**config.mk**
```make
export PLATFORM = asap7
export DESIGN_NAME = pipe_stage_reg
export DESIGN_NICKNAME = d
export VERILOG_FILES = /design/src/rtl/pipe_stage_reg.sv
export SDC_FILE = /design/constraint.sdc
export NUM_CORES = 1
export LEC_CHECK = 0
export BUFFER_PORTS_ARGS = -buffer_cell BUFx2_ASAP7_75t_R
export CAP_MARGIN = 10
export CORE_MARGIN = 1.5
export CORE_UTILIZATION = 30
export CORNER = BC
export CTS_CLUSTER_DIAMETER = 8
export DETAILED_ROUTE_END_ITERATION = 16
export GPL_TIMING_DRIVEN = 0
export MAX_ROUTING_LAYER = M5
export PLACE_DENSITY = 0.57
export SKIP_LAST_GASP = 1
export SYNTH_ARGS = -nofsm -noshare
export SYNTH_HDL_FRONTEND = slang
export SYNTH_SLANG_ARGS = --single-unit
```
**constraint.sdc**
```tcl
# times in ps, capacitances in fF
create_clock -name clk -period 220 [get_ports clk]
set_input_delay 44 -clock clk [delete_from_list [all_inputs] [get_ports clk]]
set_output_delay 44 -clock clk [all_outputs]
set_load 10 [all_outputs]
```
**src/rtl/pipe_stage_reg.sv**
```systemverilog
// Pipeline stage register with a skid buffer, hazard-bubble insertion, flush
// and a saturating stall counter. in_ready comes only from state flops, never from out_ready.
module pipe_stage_reg #(
  parameter int                DATA_W   = 32,
  parameter int                CTRL_W   = 10,
  parameter logic [CTRL_W-1:0] CTRL_NOP = '0,
  parameter int                CNT_W    = 16
) (
  input  logic              clk,
  input  logic              rst,
  input  logic              in_valid,
  output logic              in_ready,
  input  logic [DATA_W-1:0] in_data,
  input  logic [CTRL_W-1:0] in_ctrl,
  input  logic              in_bubble,
  output logic              out_valid,
  input  logic              out_ready,
  output logic [DATA_W-1:0] out_data,
  output logic [CTRL_W-1:0] out_ctrl,
  input  logic              flush,
  input  logic              cnt_clr,
  output logic [1:0]        occupancy,
  output logic [CNT_W-1:0]  stall_cnt
);

  // Encoding equals the number of held entries, so occupancy is the state itself.
  typedef enum logic [1:0] {
    EMPTY = 2'd0,
    FULL  = 2'd1,
    SKID  = 2'd2
  } state_t;

  state_t              state;
  logic [DATA_W-1:0]   main_data, skid_data;
  logic [CTRL_W-1:0]   main_ctrl, skid_ctrl;
  logic [CTRL_W-1:0]   in_ctrl_eff;
  logic                in_xfer, out_xfer;

  assign in_ready    = (state != SKID);
  assign out_valid   = (state != EMPTY);
  assign occupancy   = state;
  assign out_data    = main_data;
  assign out_ctrl    = main_ctrl;
  assign in_xfer     = in_valid && in_ready;
  assign out_xfer    = out_valid && out_ready;
  assign in_ctrl_eff = in_bubble ? CTRL_NOP : in_ctrl;

  // NOTE: sequential state uses non-blocking assignments so every flop samples
  // pre-edge values; the payload registers are reset too because their reset
  // values are visible on out_data/out_ctrl.
  always_ff @(posedge clk or posedge rst) begin
    if (rst) begin
      state     <= EMPTY;
      main_data <= '0;
      main_ctrl <= CTRL_NOP;
      skid_data <= '0;
      skid_ctrl <= '0;
    end else if (flush) begin
      state <= EMPTY;
    end else begin
      case (state)
        EMPTY: begin
          if (in_xfer) begin
            main_data <= in_data;
            main_ctrl <= in_ctrl_eff;
            state     <= FULL;
          end
        end
        FULL: begin
          if (in_xfer && out_xfer) begin
            main_data <= in_data;
            main_ctrl <= in_ctrl_eff;
          end else if (out_xfer) begin
            state <= EMPTY;
          end else if (in_xfer) begin
            skid_data <= in_data;
            skid_ctrl <= in_ctrl_eff;
            state     <= SKID;
          end
        end
        SKID: begin
          if (out_xfer) begin
            main_data <= skid_data;
            main_ctrl <= skid_ctrl;
            state     <= FULL;
          end
        end
        default: state <= EMPTY;
      endcase
    end
  end

  // Counts stalled cycles independent of flush; clear wins over increment.
  always_ff @(posedge clk or posedge rst) begin
    if (rst) begin
      stall_cnt <= '0;
    end else if (cnt_clr) begin
      stall_cnt <= '0;
    end else if (out_valid && !out_ready && (stall_cnt != {CNT_W{1'b1}})) begin
      stall_cnt <= stall_cnt + 1'b1;
    end
  end

endmodule

```
# --- After elaboration in Yosys (flattened, before gate mapping) ---
# Index checks and enable logic that the tools add are counted.
totals:
  n_memories: 0
  word_cells: 52
  latchBits: 0
  out_inout_bits: 62
  ramBits: 0
  rom_bits: 0
  register_bits: 102
  input_bits: 49
classes:
  bitwise_logic: 3
  reduce_logical: 13
  muxes: 18
  div: 0
  add_sub_neg: 1
  eq_ne: 11
  shifts: 0
  n_mul: 0
  n_lt_le_gt_ge: 0
ops:
  columns: ["op", "n"]
  rows:
  - ["2-to-1 mux 32 bit", 3]
  - ["one-hot mux 32 bit (3 select lines)", 1]
  - ["2-to-1 mux 10 bit", 4]
  - ["2-to-1 mux 16 bit", 2]
  - ["one-hot mux 10 bit (3 select lines)", 1]
  - ["adder 16 x 1 -> 16 bit (second input constant)", 1]
  - ["!= test 16 bit (second input constant)", 1]
  - ["2-to-1 mux 2 bit", 6]
  - ["AND reduction 5 bit", 2]
  - ["!= test 3 bit (second input constant)", 3]
  - ["!= test 2 bit (second input constant)", 4]
  - ["one-hot mux 2 bit (3 select lines)", 1]
  - ["logical AND 1 bit", 5]
  - ["!= test 4 bit (second input constant)", 1]
  - ["AND reduction 4 bit", 1]
  - ["nonzero test 2 bit", 2]
  - ["inverter 1 bit", 3]
  - ["nonzero test 3 bit", 1]
  - ["equality test 2 x 1 -> 1 bit (second input constant)", 1]
  - ["equality test 2 bit (second input constant)", 1]
  - ["logical NOT 2 bit", 1]
  - ["logical NOT 1 bit", 1]

# --- Longest topological paths before layout ---
# Gate-level depths: netlist of run 1.
logic_depth:
  depth_word: 7
  mapped_depth: 7
  mapped_depth_nobuf: 6

# --- Worst setup path after synthesis of run 1 ---
# No wires, ideal clock.
synth_path:
  path_type: "register -> register"
  from: "register state[1], in the netlist occupancy[1]"
  to: "register main_data[22], in the netlist out_data[22]"
  path_slack_ps: 8.2
  path_buffers: 1
  required_ps: 213.6
  setup_time_ps: 6.4
  path_stages_with_launch: 8
  arrival_time_ps: 205.4
  period_less_slack_ps: 211.8
  path_cell_list: "DFFASRHQNx1 > INVx1 > AND2x2 > INVx2 > BUFx2 > NAND2x1 > AND4x1 > AOI21x1"
synth_via:
  elab_chain_len: 5
synth_rtl:
  columns: ["item", "line", "text"]
  rows:
  - ["start, declared", "33", "state_t state;"]
  - ["start signal, assigned", "53", "state <= EMPTY;"]
  - ["start signal, assigned", "59", "state <= EMPTY;"]
  - ["start signal, assigned", "66", "state <= FULL;"]
  - ["!= test 2 bit *", "39", "assign in_ready = (state != SKID);"]
  - ["net in_ready", "12", "output logic in_ready,"]
  - ["logical AND 1 bit *", "44", "assign in_xfer = in_valid && in_ready;"]
  - ["logical AND 1 bit", "70", "if (in_xfer && out_xfer) begin"]
  - ["!= test 2 bit (no source line)", null, null]
  - ["AND reduction 5 bit (no source line) *", null, null]
  - ["end signal, assigned", "64", "main_data <= in_data;"]
  - ["end signal, assigned", "71", "main_data <= in_data;"]
  - ["end signal, assigned", "83", "main_data <= skid_data;"]
  - ["end, declared", "34", "logic [DATA_W-1:0] main_data, skid_data;"]
# The timed path passes the listed nets; every way through them passes the cells marked *.
# A chain may end at the register's enable or synchronous reset.

# --- Final worst setup path of run 1 ---
layout_path:
  from: "register state[1], in the netlist occupancy[1]"
  to: "output in_ready"
layout_via:
  elab_chain_len: 1
layout_rtl:
  columns: ["item", "line"]
  rows:
  - ["!= test 2 bit", "39"]
  - ["end, declared", "12"]
# No other way between the ends.

==> results.txt, run 1 <==
----------------------------------------------------
[CTS]
  Source-to-sink clock delay at the later pin of the worst-skew pair ... approximately 52 ps
  Depth of the CTS H-tree ... 3
  CTS Buf Count ... 9
  Number of clock sinks seen by CTS ... 102
  Clock tree from TritonCTS ... built
  Deepest clock path buffer count ... 2
  Clock transition at the registers of the reported paths ... between 20 and 30 ps
  Clock tree root buffer cell ... BUFx4_ASAP7_75t_R

[Timing]
  Least-Margin Pin Slew ... ~95 ps
  Final Hold Violating Endpoints ... 0
  Worst-case headroom to the max-slew limit ... 0.703
  Finish-stage setup viols ... 0
  Final Skew ... 4.27 ps
  Upper clock frequency limit ... between 4 and 5 GHz
  Smallest setup slack after layout ... 4.94 ps
  Smallest hold slack ... ~3.6 ps
  Setup repair after global routing missed its margin ... true
  Fin. max-slew vios ... 0
  Tcrit/Tclk final ... 0.978
  Min Clock Period, post-route ... about 220 ps

[Synth]
  Mean post-synth cell area ... 0.144 um2
  Post-synthesis instance area ... approximately 78 um2
  Number of distinct library cell variants in the gate-level netlist after synthesis ... 32
  Mapped Cells ... 541
  Number of warning messages in the yosys log ... 1
  Register area share after synthesis ... 0.498
  Number of synthesized register bits ... roughly 100

[Power and ir drop]
  Net switching fraction of the power ... 0.401
  Portion of total power attributed to combinational logic ... 0.340
  Switch Pwr ... just under 800 uW
  Worst ir drop on vdd ... 8.00 mV
  Leakage ... between 50 and 60 nW
  Clock share of power ... 0.214
  Power per standard cell area ... roughly 20,000 nW/um2
  Sequential share of power ... 0.446
  Internal power contribution ... ~1.2 mW

[Placement]
  Half-perimeter wire length of the detailed placement result ... between 1000 and 1500 um
  Final GP Congestion ... around 0.55
  Number of buffer cells added on primary ports ... between 100 and 150
  Post-Place Setup Slack ... ~13 ps

[Route]
  Detailed-route via count ... around 5,800
  Antenna Violating Nets Remaining ... 0
  Routed len/inst ... 2.09 um
  Count of routing violations after the opening detailed-route iteration ... roughly 150
  Vias per std cell ... around 6.3
  Number of design rule violations left after detail routing ... 0
  Number of iterations in the first detailed-routing pass ... 4
  Wire length after detailed routing ... around 1900 um

[Outcome]
  Outcome ... completed

[Final layout]
  Most common cell after layout, fill and taps aside ... BUFx2_ASAP7_75t_R
  Final nets ... 840
  Ratio of cells with drive above 1 in the final layout ... 0.327
  Commonest non-fill, non-tap cells in the layout ... BUFx2_ASAP7_75t_R, DFFASRHQNx1_ASAP7_75t_R, TIEHIx1_ASAP7_75t_R
  Layout area overhead ... 27.9%
  Antenna cell count ... 0

[Floorplanning]
  Row Count ... approximately 60
  Boundary pin count ... approximately 110
  Vertical die dimension ... between 15 and 20 um
  Area of the die ... around 360 um2
  Die boundary width ... 19.1 um
  Core Area ... approximately 260 um2
  Initial Util ... 0.304

[Global routing]
  Total routing usage reported by global routing ... 0.0810
  Via count of the first global-routing pass ... between 5,000 and 6,000
  First-pass GRT wire length ... ~2900 um
  Final global-route overflow total ... 0
  Pin count of the biggest net entering global routing ... just over 40

[Job]
  Max_cap viols ... 0

[Critical path]
  Required arrival time at the worst endpoint ... roughly 180 ps
  Kind of launch point of the worst setup path ... flip-flop
  Crit Path Max Fanout ... 15
  Crit. End Element ... primary output
  CP Data Arrival Time ... around 170 ps
  CP bufs+invs ... 3
  Critical setup path kind ... flip-flop to primary output
  Cells along the critical path ... INVx2 > AND2x4 > INVx8 > BUFx12f
  Worst path top cell family by delay ... flip-flops
  Max stage delay cell, worst path ... DFFASRHQNx1_ASAP7_75t_R
  Stage delay of the slowest cell on the critical path ... 53 ps

[Hold path]
  Worst min path class ... input pin to flip-flop

----------------------------------------------------
## repair_timing
item | CTS | global route
setup buffers | 0 | 26
hold endpoints to repair | 2 | 0
setup endpoints to repair | 3 | 64
resized for setup | 4 | 30
pin swaps | 0 | 3
hold buffers | 1 | 0
gates cloned | 0 | 3
## per-stage QoR
stage	cell area, um2	setup TNS, ps	util	power [mW]	std cells
after floorplan	82.1	0	-	1.41	642
after global placement	93.5	0	0.366	1.55	870
after detailed placement	94.2	0	0.369	1.56	872
after CTS	96.1	-16.7	0.376	1.98	886
after global routing	99.3	-1.68	0.389	2.05	914
final	99.3	0	0.389	1.98	914
## cell families (layout without fill, tap and decap cells)
group	Yosys count	count (layout)	synth area share
AOI/OAI and AO/OA	98	98	0.140
xor gates and xnor gates	9	9	0.0190
buffers and inverters	115	269	0.0849
DFF	102	102	0.498
other	1	102	0.000563
and+or+nand+nor	216	216	0.258
## area by class of cell
class,instances,area (um2)
timing repair buffer,142,11.6
sequential,102,38.7
multi-input combinational,323,32.4
clock buffer,10,1.15
inverter,77,3.53
tap,118,3.44
buffer,34,3.19
tie,102,4.46
clock inverter,6,0.831
fill,1402,156
## synth_stat cells, drive strengths merged
library cell / instances / area share
OAI21: 14 / 0.021
OR2: 1 / 0.0011
AND2: 13 / 0.015
XNOR2: 9 / 0.019
DFFASRHQN: 102 / 0.50
AOI21: 43 / 0.065
BUF: 38 / 0.041
NAND2: 68 / 0.077
AO21: 5 / 0.0058
OR4: 10 / 0.014
AO22: 2 / 0.0036
NOR2: 3 / 0.0041
INV: 77 / 0.044
OR3: 69 / 0.078
OA21: 34 / 0.045
TIEHI: 1 / 0.00056
OR5: 1 / 0.0015
AND3: 6 / 0.0069
AND4: 44 / 0.058
NOR3: 1 / 0.0021
## routing by layer
metal,vias up,global-route usage,routed length (um)
M1,2192,-,-
M2,3253,0.139,767
M3,265,0.121,904
M4,76,0.0257,146
M5,0,0.0203,87
M6,0,-,0
M7,-,-,0
## state kept, by name, summed over array words and instances, names as in the netlist
register	cells
out_ctrl	10
skid_data	32
skid_ctrl	10
occupancy	2
stall_cnt	16
out_data	32
## power by group through the flow
stage               logic [mW]  clock network, mW  registers (mW)
finish                   0.674              0.425           0.883
global route             0.703              0.452           0.893
detailed placement       0.658                  0           0.903
floorplan                0.522                  0           0.892
CTS                      0.659              0.434           0.884
global placement         0.649                  0           0.905
## worst reg2reg max path, stage delays in order (launching register included)
cell and delay (ps):
DFFASRHQNx1_ASAP7_75t_R 53, BUFx6f_ASAP7_75t_R 20, AND2x2_ASAP7_75t_R 18, AO21x1_ASAP7_75t_R 18, AO22x2_ASAP7_75t_R 30, NAND2x2_ASAP7_75t_R 21, BUFx6f_ASAP7_75t_R 18, BUFx4f_ASAP7_75t_R 19
AOI21x1_ASAP7_75t_R 8
## final timing paths
kind                       slack (ps)                      from                        end  depth (start not counted)
hold / removal                      4                in_data[5]   skid_data[5]$_DFFE_PP0P_                          2
hold reg to reg                    38  skid_ctrl[4]$_DFFE_PP0P_   skid_ctrl[4]$_DFFE_PP0P_                          1
setup / recovery                    5  occupancy[1]$_DFFE_PP0P_                   in_ready                          4
min in group asynchronous           8                       rst  stall_cnt[14]$_DFFE_PP0P_                          2
setup reg to reg                   10  occupancy[1]$_DFFE_PP0P_    out_data[0]$_DFFE_PP0P_                          8
max in group asynchronous         142                       rst   skid_data[8]$_DFFE_PP0P_                          3
No activity file was read; power rests on OpenSTA's default activity.
==> inputs of run 2 (changes only) <==
--- a/config.mk
+++ b/config.mk
@@ -7,7 +7,7 @@
 export LEC_CHECK = 0
 export BUFFER_PORTS_ARGS = -buffer_cell BUFx2_ASAP7_75t_R
 export CAP_MARGIN = 10
-export CORE_MARGIN = 1.5
+export CORE_MARGIN = 1.2
 export CORE_UTILIZATION = 30
 export CORNER = BC
 export CTS_CLUSTER_DIAMETER = 8
@@ -19,3 +19,4 @@
 export SYNTH_ARGS = -nofsm -noshare
 export SYNTH_HDL_FRONTEND = slang
 export SYNTH_SLANG_ARGS = --single-unit
+export TNS_END_PERCENT = 100
==> run 2 against run 1 <==
Design area down 2.2%. First-iteration DRC count down 16%. Worst setup slack worse by 1.0 ps. Via count down 1.4%. Global-route usage up 0.47 points. Die area down 6.2%. Total power down 2.0%. Flip-flop and latch count unchanged. Largest power group unchanged.
==> results.txt, run 2 (same netlist as run 1, synthesis figures left out) <==
----------------------------------------------------
[Route]
  Number of design rule violations left after detail routing ... 0
  Vias per std cell ... 6.39
  Wire length after detailed routing ... roughly 1900 um
  Detailed-route via count ... approximately 5,700
  Number of iterations in the first detailed-routing pass ... 4
  M4 Wirelength ... 144 um
  Count of routing violations after the opening detailed-route iteration ... 122
  Routed len/inst ... 2.07 um
  Uppermost routed layer ... M5
  Total routed wire length on the M2 layer ... around 760 um
  Routed length on M3 ... 869 um
  Antenna Violating Nets Remaining ... 0

[Job]
  Max_cap viols ... 0

[Power and ir drop]
  Worst ir drop on vdd ... roughly 6 mV
  Clock share of power ... 0.206
  Sequential share of power ... 0.455
  Leakage ... a little under 50 nW
  Switch Pwr ... just under 800 uW
  Net switching fraction of the power ... 0.400
  Internal power contribution ... 1.17 mW
  Power per standard cell area ... about 20,000 nW/um2
  Portion of total power attributed to combinational logic ... 0.339

[Floorplanning]
  Row Count ... 59
  Die boundary width ... around 18 um
  Core Area ... between 200 and 300 um2
  Boundary pin count ... between 100 and 150
  Vertical die dimension ... about 18 um
  Area of the die ... 342 um2
  Initial Util ... 0.304

[Timing]
  Finish-stage setup viols ... 0
  Smallest hold slack ... roughly 5.0 ps
  Upper clock frequency limit ... 4.63 GHz
  Final Hold Violating Endpoints ... 0
  Fin. max-slew vios ... 0
  Worst-case headroom to the max-slew limit ... 0.680
  Tcrit/Tclk final ... 0.982
  Setup repair after global routing missed its margin ... true
  Least-Margin Pin Slew ... 102 ps
  Min Clock Period, post-route ... about 220 ps
  Final Skew ... about 3.5 ps

[Critical path]
  Critical setup path kind ... flip-flop to flip-flop
  Worst reg-to-reg path cell count ... 7
  Cells along the critical path ... BUFx6f > AND2x2 > AO21x1 > AO22x2 > BUFx2 > AND4x1 > AOI21x1
  Max stage delay cell, worst path ... DFFASRHQNx1_ASAP7_75t_R
  Worst setup slack for register-to-register paths ... approximately 3.9 ps
  Stage delay of the slowest cell on the critical path ... ~53 ps
  Required arrival time at the worst endpoint ... 258 ps
  CP Data Arrival Time ... approximately 250 ps
  End of the worst register-to-register path ... out_ctrl[2]$_DFFE_PP0P_
  Crit. End Element ... flip-flop
  Crit Path Max Fanout ... 19
  Kind of launch point of the worst setup path ... flip-flop
  Reg-to-Reg Start ... occupancy[1]$_DFFE_PP0P_

[CTS]
  Source-to-sink clock delay at the later pin of the worst-skew pair ... ~51 ps
  CTS Buf Count ... 9
  Clock tree root buffer cell ... BUFx4_ASAP7_75t_R
  Deepest clock path buffer count ... 2
  Depth of the CTS H-tree ... 3
  Number of clock sinks seen by CTS ... about 100
  Clock tree from TritonCTS ... built
  Clock transition at the registers of the reported paths ... between 20 and 25 ps

[Final layout]
  Commonest non-fill, non-tap cells in the layout ... BUFx2_ASAP7_75t_R, DFFASRHQNx1_ASAP7_75t_R, TIEHIx1_ASAP7_75t_R
  Layout area overhead ... 25.0%
  Ratio of cells with drive above 1 in the final layout ... 0.308
  Antenna cell count ... 0
  Finished Core Util ... 0.380
  Final nets ... 819
  Most common cell after layout, fill and taps aside ... BUFx2_ASAP7_75t_R

[Placement]
  Number of buffer cells added on primary ports ... 110
  Half-perimeter wire length of the detailed placement result ... 1380 um
  Final GP Congestion ... 0.545

[Global routing]
  Pin count of the biggest net entering global routing ... 30
  Via count of the first global-routing pass ... 5,460
  First-pass GRT wire length ... between 2000 and 3000 um
  Total routing usage reported by global routing ... 0.0857
  Final global-route overflow total ... 0

[Hold path]
  Hold path cells ... 2
  Hold Startpoint ... in_data[25]
  Worst Hold Path EP ... skid_data[25]$_DFFE_PP0P_
  Worst min path class ... input pin to flip-flop

[Outcome]
  Outcome ... completed

----------------------------------------------------
==> run 2: final cells by class <==
class	count	area (um2)
clock inverters	5	0.700
well taps	118	3.44
inverters	77	3.48
multi-input cells	323	32.4
plain buffers	35	3.03
fillers	1377	158
flip-flops and latches	102	38.7
repair buffers	120	9.80
tie cells	102	4.46
clock buffers	11	1.17
==> run 2: worst max-delay path by stage <==
| stage | slack, ps | end | startpoint | depth (start not counted) |
|---|---|---|---|---|
| after floorplan | 8 | out_data[22]$_DFFE_PP0P_ | occupancy[1]$_DFFE_PP0P_ | 7 |
| after global placement | 14 | out_data[26]$_DFFE_PP0P_ | occupancy[1]$_DFFE_PP0P_ | 7 |
| after detailed placement | 14 | out_data[26]$_DFFE_PP0P_ | occupancy[1]$_DFFE_PP0P_ | 7 |
| after CTS | -11 | in_ready | occupancy[1]$_DFFE_PP0P_ | 4 |
| after global routing | -0.6 | out_data[15]$_DFFE_PP0P_ | occupancy[1]$_DFFE_PP0P_ | 7 |
| final | 4 | out_ctrl[2]$_DFFE_PP0P_ | occupancy[1]$_DFFE_PP0P_ | 7 |
==> run 2: through the flow <==
step / setup slack, ps / total power, mW / TNS, ps / cell area [um2] / cells
final: 3.90 / 1.94 / 0 / 97.1 / 893
after global routing: -0.600 / 2.01 / -1.40 / 97.1 / 893
after CTS: -11.2 / 1.96 / -11.2 / 96.3 / 887
after detailed placement: 14.3 / 1.56 / 0 / 94.5 / 873
after global placement: 14.3 / 1.55 / 0 / 93.5 / 870
after floorplan: 8.18 / 1.41 / 0 / 82.1 / 642
==> run 2: layer usage <==
layer	GRT usage	vias to the layer above
M1	-	2151
M2	0.152	3210
M3	0.126	269
M4	0.0230	76
M5	0.0222	0
M6	-	0
M7	-	-
==> run 2: worst max-delay path: cells and delay by family (launching register included) <==
family	cells	cell delay, ps
AO/OA/AOI/OAI	3	55
buffers and inverters	2	51
flip-flops	1	53
AND/OR/NAND/NOR	2	40
==> run 2: power groups by stage <==
stage	sequential, mW	clock, mW	combinational, mW
2_1_floorplan	0.892	0	0.522
3_3_place_gp	0.905	0	0.648
3_5_place_dp	0.903	0	0.659
4_1_cts	0.885	0.411	0.660
5_1_grt	0.894	0.431	0.686
6_report	0.884	0.401	0.658
==> run 2: timing repair <==
action / 4_1_cts / 5_1_grt
setup buffers: 0 / 6
hold endpoints to repair: 2 / 0
hold buffers: 1 / 0
gates resized for setup: 6 / 9
setup endpoints to repair: 3 / 33
==> inputs of run 3 (changes only) <==
--- a/config.mk
+++ b/config.mk
@@ -8,13 +8,12 @@
 export BUFFER_PORTS_ARGS = -buffer_cell BUFx2_ASAP7_75t_R
 export CAP_MARGIN = 10
 export CORE_MARGIN = 1.2
-export CORE_UTILIZATION = 30
+export CORE_UTILIZATION = 46
 export CORNER = BC
-export CTS_CLUSTER_DIAMETER = 8
 export DETAILED_ROUTE_END_ITERATION = 16
 export GPL_TIMING_DRIVEN = 0
 export MAX_ROUTING_LAYER = M5
-export PLACE_DENSITY = 0.57
+export PLACE_DENSITY = 0.77
 export SKIP_LAST_GASP = 1
 export SYNTH_ARGS = -nofsm -noshare
 export SYNTH_HDL_FRONTEND = slang
==> run 3 against run 2 <==
Wire length is 7.5% lower. Largest cell class unchanged. Combinational power grew 0.6%. Largest power group unchanged. Core utilization grew 21 points. Critical path type unchanged. Flip-flop and latch count unchanged. Final cell count down 2.7%. Worst setup slack worse by 2.2 ps.
==> results.txt, run 3 (same netlist as run 1, synthesis figures left out) <==
----------------------------------------------------
[Power and ir drop]
  Power per standard cell area ... 20,200 nW/um2
  Internal power contribution ... about 1.2 mW
  Leakage ... roughly 49 nW
  Clock share of power ... 0.203
  Switch Pwr ... 770 uW
  Sequential share of power ... 0.456
  Worst ir drop on vdd ... around 5.8 mV
  Net switching fraction of the power ... 0.397
  Portion of total power attributed to combinational logic ... 0.341

[CTS]
  Depth of the CTS H-tree ... 3
  Number of clock sinks seen by CTS ... between 100 and 150
  Deepest clock path buffer count ... 2
  CTS Buf Count ... 9
  Clock tree root buffer cell ... BUFx4_ASAP7_75t_R
  Source-to-sink clock delay at the later pin of the worst-skew pair ... 50 ps
  Clock transition at the registers of the reported paths ... 24 ps
  Clock tree from TritonCTS ... built

[Route]
  Antenna Violating Nets Remaining ... 0
  Detailed-route via count ... slightly below 6,000
  Wire length after detailed routing ... 1710 um
  Count of routing violations after the opening detailed-route iteration ... just under 200
  Total routed wire length on the M2 layer ... around 620 um
  M4 Wirelength ... 179 um
  Number of iterations in the first detailed-routing pass ... 4
  Vias per std cell ... roughly 6.7
  Routed length on M3 ... 822 um
  Routed len/inst ... just under 2 um
  Number of design rule violations left after detail routing ... 0

[Critical path]
  CP Data Arrival Time ... ~260 ps
  End of the worst register-to-register path ... skid_data[23]$_DFFE_PP0P_
  Max stage delay cell, worst path ... DFFASRHQNx1_ASAP7_75t_R
  Stage delay of the slowest cell on the critical path ... around 45 ps
  Crit Path Max Fanout ... 19
  Critical path launch point ... occupancy[1]$_DFFE_PP0P_
  Kind of launch point of the worst setup path ... flip-flop
  Required arrival time at the worst endpoint ... roughly 260 ps
  Crit. End Element ... flip-flop
  Reg-to-Reg Start ... occupancy[1]$_DFFE_PP0P_
  Cells along the critical path ... BUFx3 > BUFx6f > NAND2x1 > OR4x1 > BUFx2 > BUFx3 > NAND2x1 > OA21x2
  Worst setup slack for register-to-register paths ... 2 ps
  Critical setup path kind ... flip-flop to flip-flop
  Worst reg-to-reg path cell count ... 8

[Floorplanning]
  Row Count ... 47
  Initial Util ... 0.474
  Boundary pin count ... ~110
  Die boundary width ... ~15 um
  Area of the die ... 237 um2
  Core Area ... ~160 um2
  Vertical die dimension ... roughly 15 um

[Outcome]
  Outcome ... completed

[Timing]
  Final Skew ... 3.49 ps
  Final Hold Violating Endpoints ... 0
  Worst-case headroom to the max-slew limit ... 0.722
  Fin. max-slew vios ... 0
  Min Clock Period, post-route ... 218 ps
  Least-Margin Pin Slew ... around 90 ps
  Upper clock frequency limit ... between 4 and 5 GHz
  Tcrit/Tclk final ... 0.992
  Finish-stage setup viols ... 0
  Setup repair after global routing missed its margin ... true

[Placement]
  Half-perimeter wire length of the detailed placement result ... 1300 um
  Number of buffer cells added on primary ports ... 110
  Final GP Congestion ... around 0.58
  Placed Area ... ~94 um2

[Global routing]
  First-pass GRT wire length ... around 2700 um
  Total routing usage reported by global routing ... 0.114
  Pin count of the biggest net entering global routing ... 35
  Via count of the first global-routing pass ... 5,547
  Final global-route overflow total ... 0

[Hold path]
  Worst min path class ... input pin to flip-flop
  Hold path cells ... 2
  Worst Hold Path EP ... skid_data[7]$_DFFE_PP0P_
  Hold Startpoint ... in_data[7]

[Final layout]
  Ratio of cells with drive above 1 in the final layout ... 0.307
  Multi-input combinational cell area ... 32.4 um2
  Seq. cell area ... around 39 um2
  # fillers ... approximately 880
  Antenna cell count ... 0
  Most common cell after layout, fill and taps aside ... BUFx2_ASAP7_75t_R
  Commonest non-fill, non-tap cells in the layout ... BUFx2_ASAP7_75t_R, DFFASRHQNx1_ASAP7_75t_R, TIEHIx1_ASAP7_75t_R
  Final nets ... a little over 800
  Layout area overhead ... 23.9%
  Finished Cell Area ... between 90 and 100 um2
  Finished Core Util ... 0.588

[Job]
  Max_cap viols ... 0

----------------------------------------------------
## run 3: cell count changes in the layout (fill, tap and decap cells not counted), sizes merged
| cell | change |
|---|---|
| INV | +2 |
| BUF | -1 |
| CKINVDC | -1 |
## run 3: power groups by stage
stage,sequential (mW),combinational [mW],clock (mW)
floorplan,0.892,0.522,0
global placement,0.903,0.643,0
detailed placement,0.904,0.658,0
CTS,0.884,0.660,0.400
global route,0.893,0.687,0.420
finish,0.884,0.662,0.394
## run 3: routing by layer
layer	vias up	track usage	share of wire
M1	2151	-	-
M2	3188	0.204	0.36
M3	423	0.168	0.48
M4	73	0.0219	0.10
M5	0	0.0357	0.051
M6	0	-	0
M7	-	-	0
## run 3: worst max-delay path by stage
stage	endpoint	slack [ps]	cells after the start
final	skid_data[23]$_DFFE_PP0P_	2	8
after global routing	skid_data[8]$_DFFE_PP0P_	-1	8
after CTS	in_ready	-12	4
after detailed placement	out_data[28]$_DFFE_PP0P_	13	7
after global placement	stall_cnt[14]$_DFFE_PP0P_	16	5
after floorplan	out_data[22]$_DFFE_PP0P_	8	7
## run 3: critical path, delay by kind of cell, from the launching register on
kind                   cells  cell delay [ps]
buffers and inverters      4               86
DFF                        1               45
AOI/OAI and AO/OA          1               17
and+or+nand+nor            3               51
## run 3: repair_timing
action / in CTS / in global routing
hold buffers: 1 / 0
pin swaps: 0 / 1
resized for setup: 6 / 9
gates cloned: 0 / 0
endpoints found under the hold margin: 2 / 0
setup buffers: 0 / 6
endpoints found under the setup margin: 3 / 38
## run 3: area by class of cell
type,count,area share
multi-input combinational,323,0.336
clock buffer,10,0.0120
clock inverter,6,0.00545
sequential,102,0.402
timing repair buffer,120,0.102
tie,102,0.0464
inverter,77,0.0359
tap,94,0.0285
buffer,35,0.0321
## run 3: through the flow
stage / cells / power (mW) / setup slack, ps / hold slack (ps) / setup TNS, ps
3_5_place_dp: 849 / 1.56 / 12.9 / 38.0 / 0
6_report: 869 / 1.94 / 1.75 / 7.20 / 0
4_1_cts: 863 / 1.94 / -11.8 / 5.65 / -11.8
3_3_place_gp: 846 / 1.55 / 16.5 / 37.6 / 0
5_1_grt: 869 / 2.00 / -1.08 / 4.53 / -3.19
2_1_floorplan: 642 / 1.41 / 8.18 / 36.6 / 0
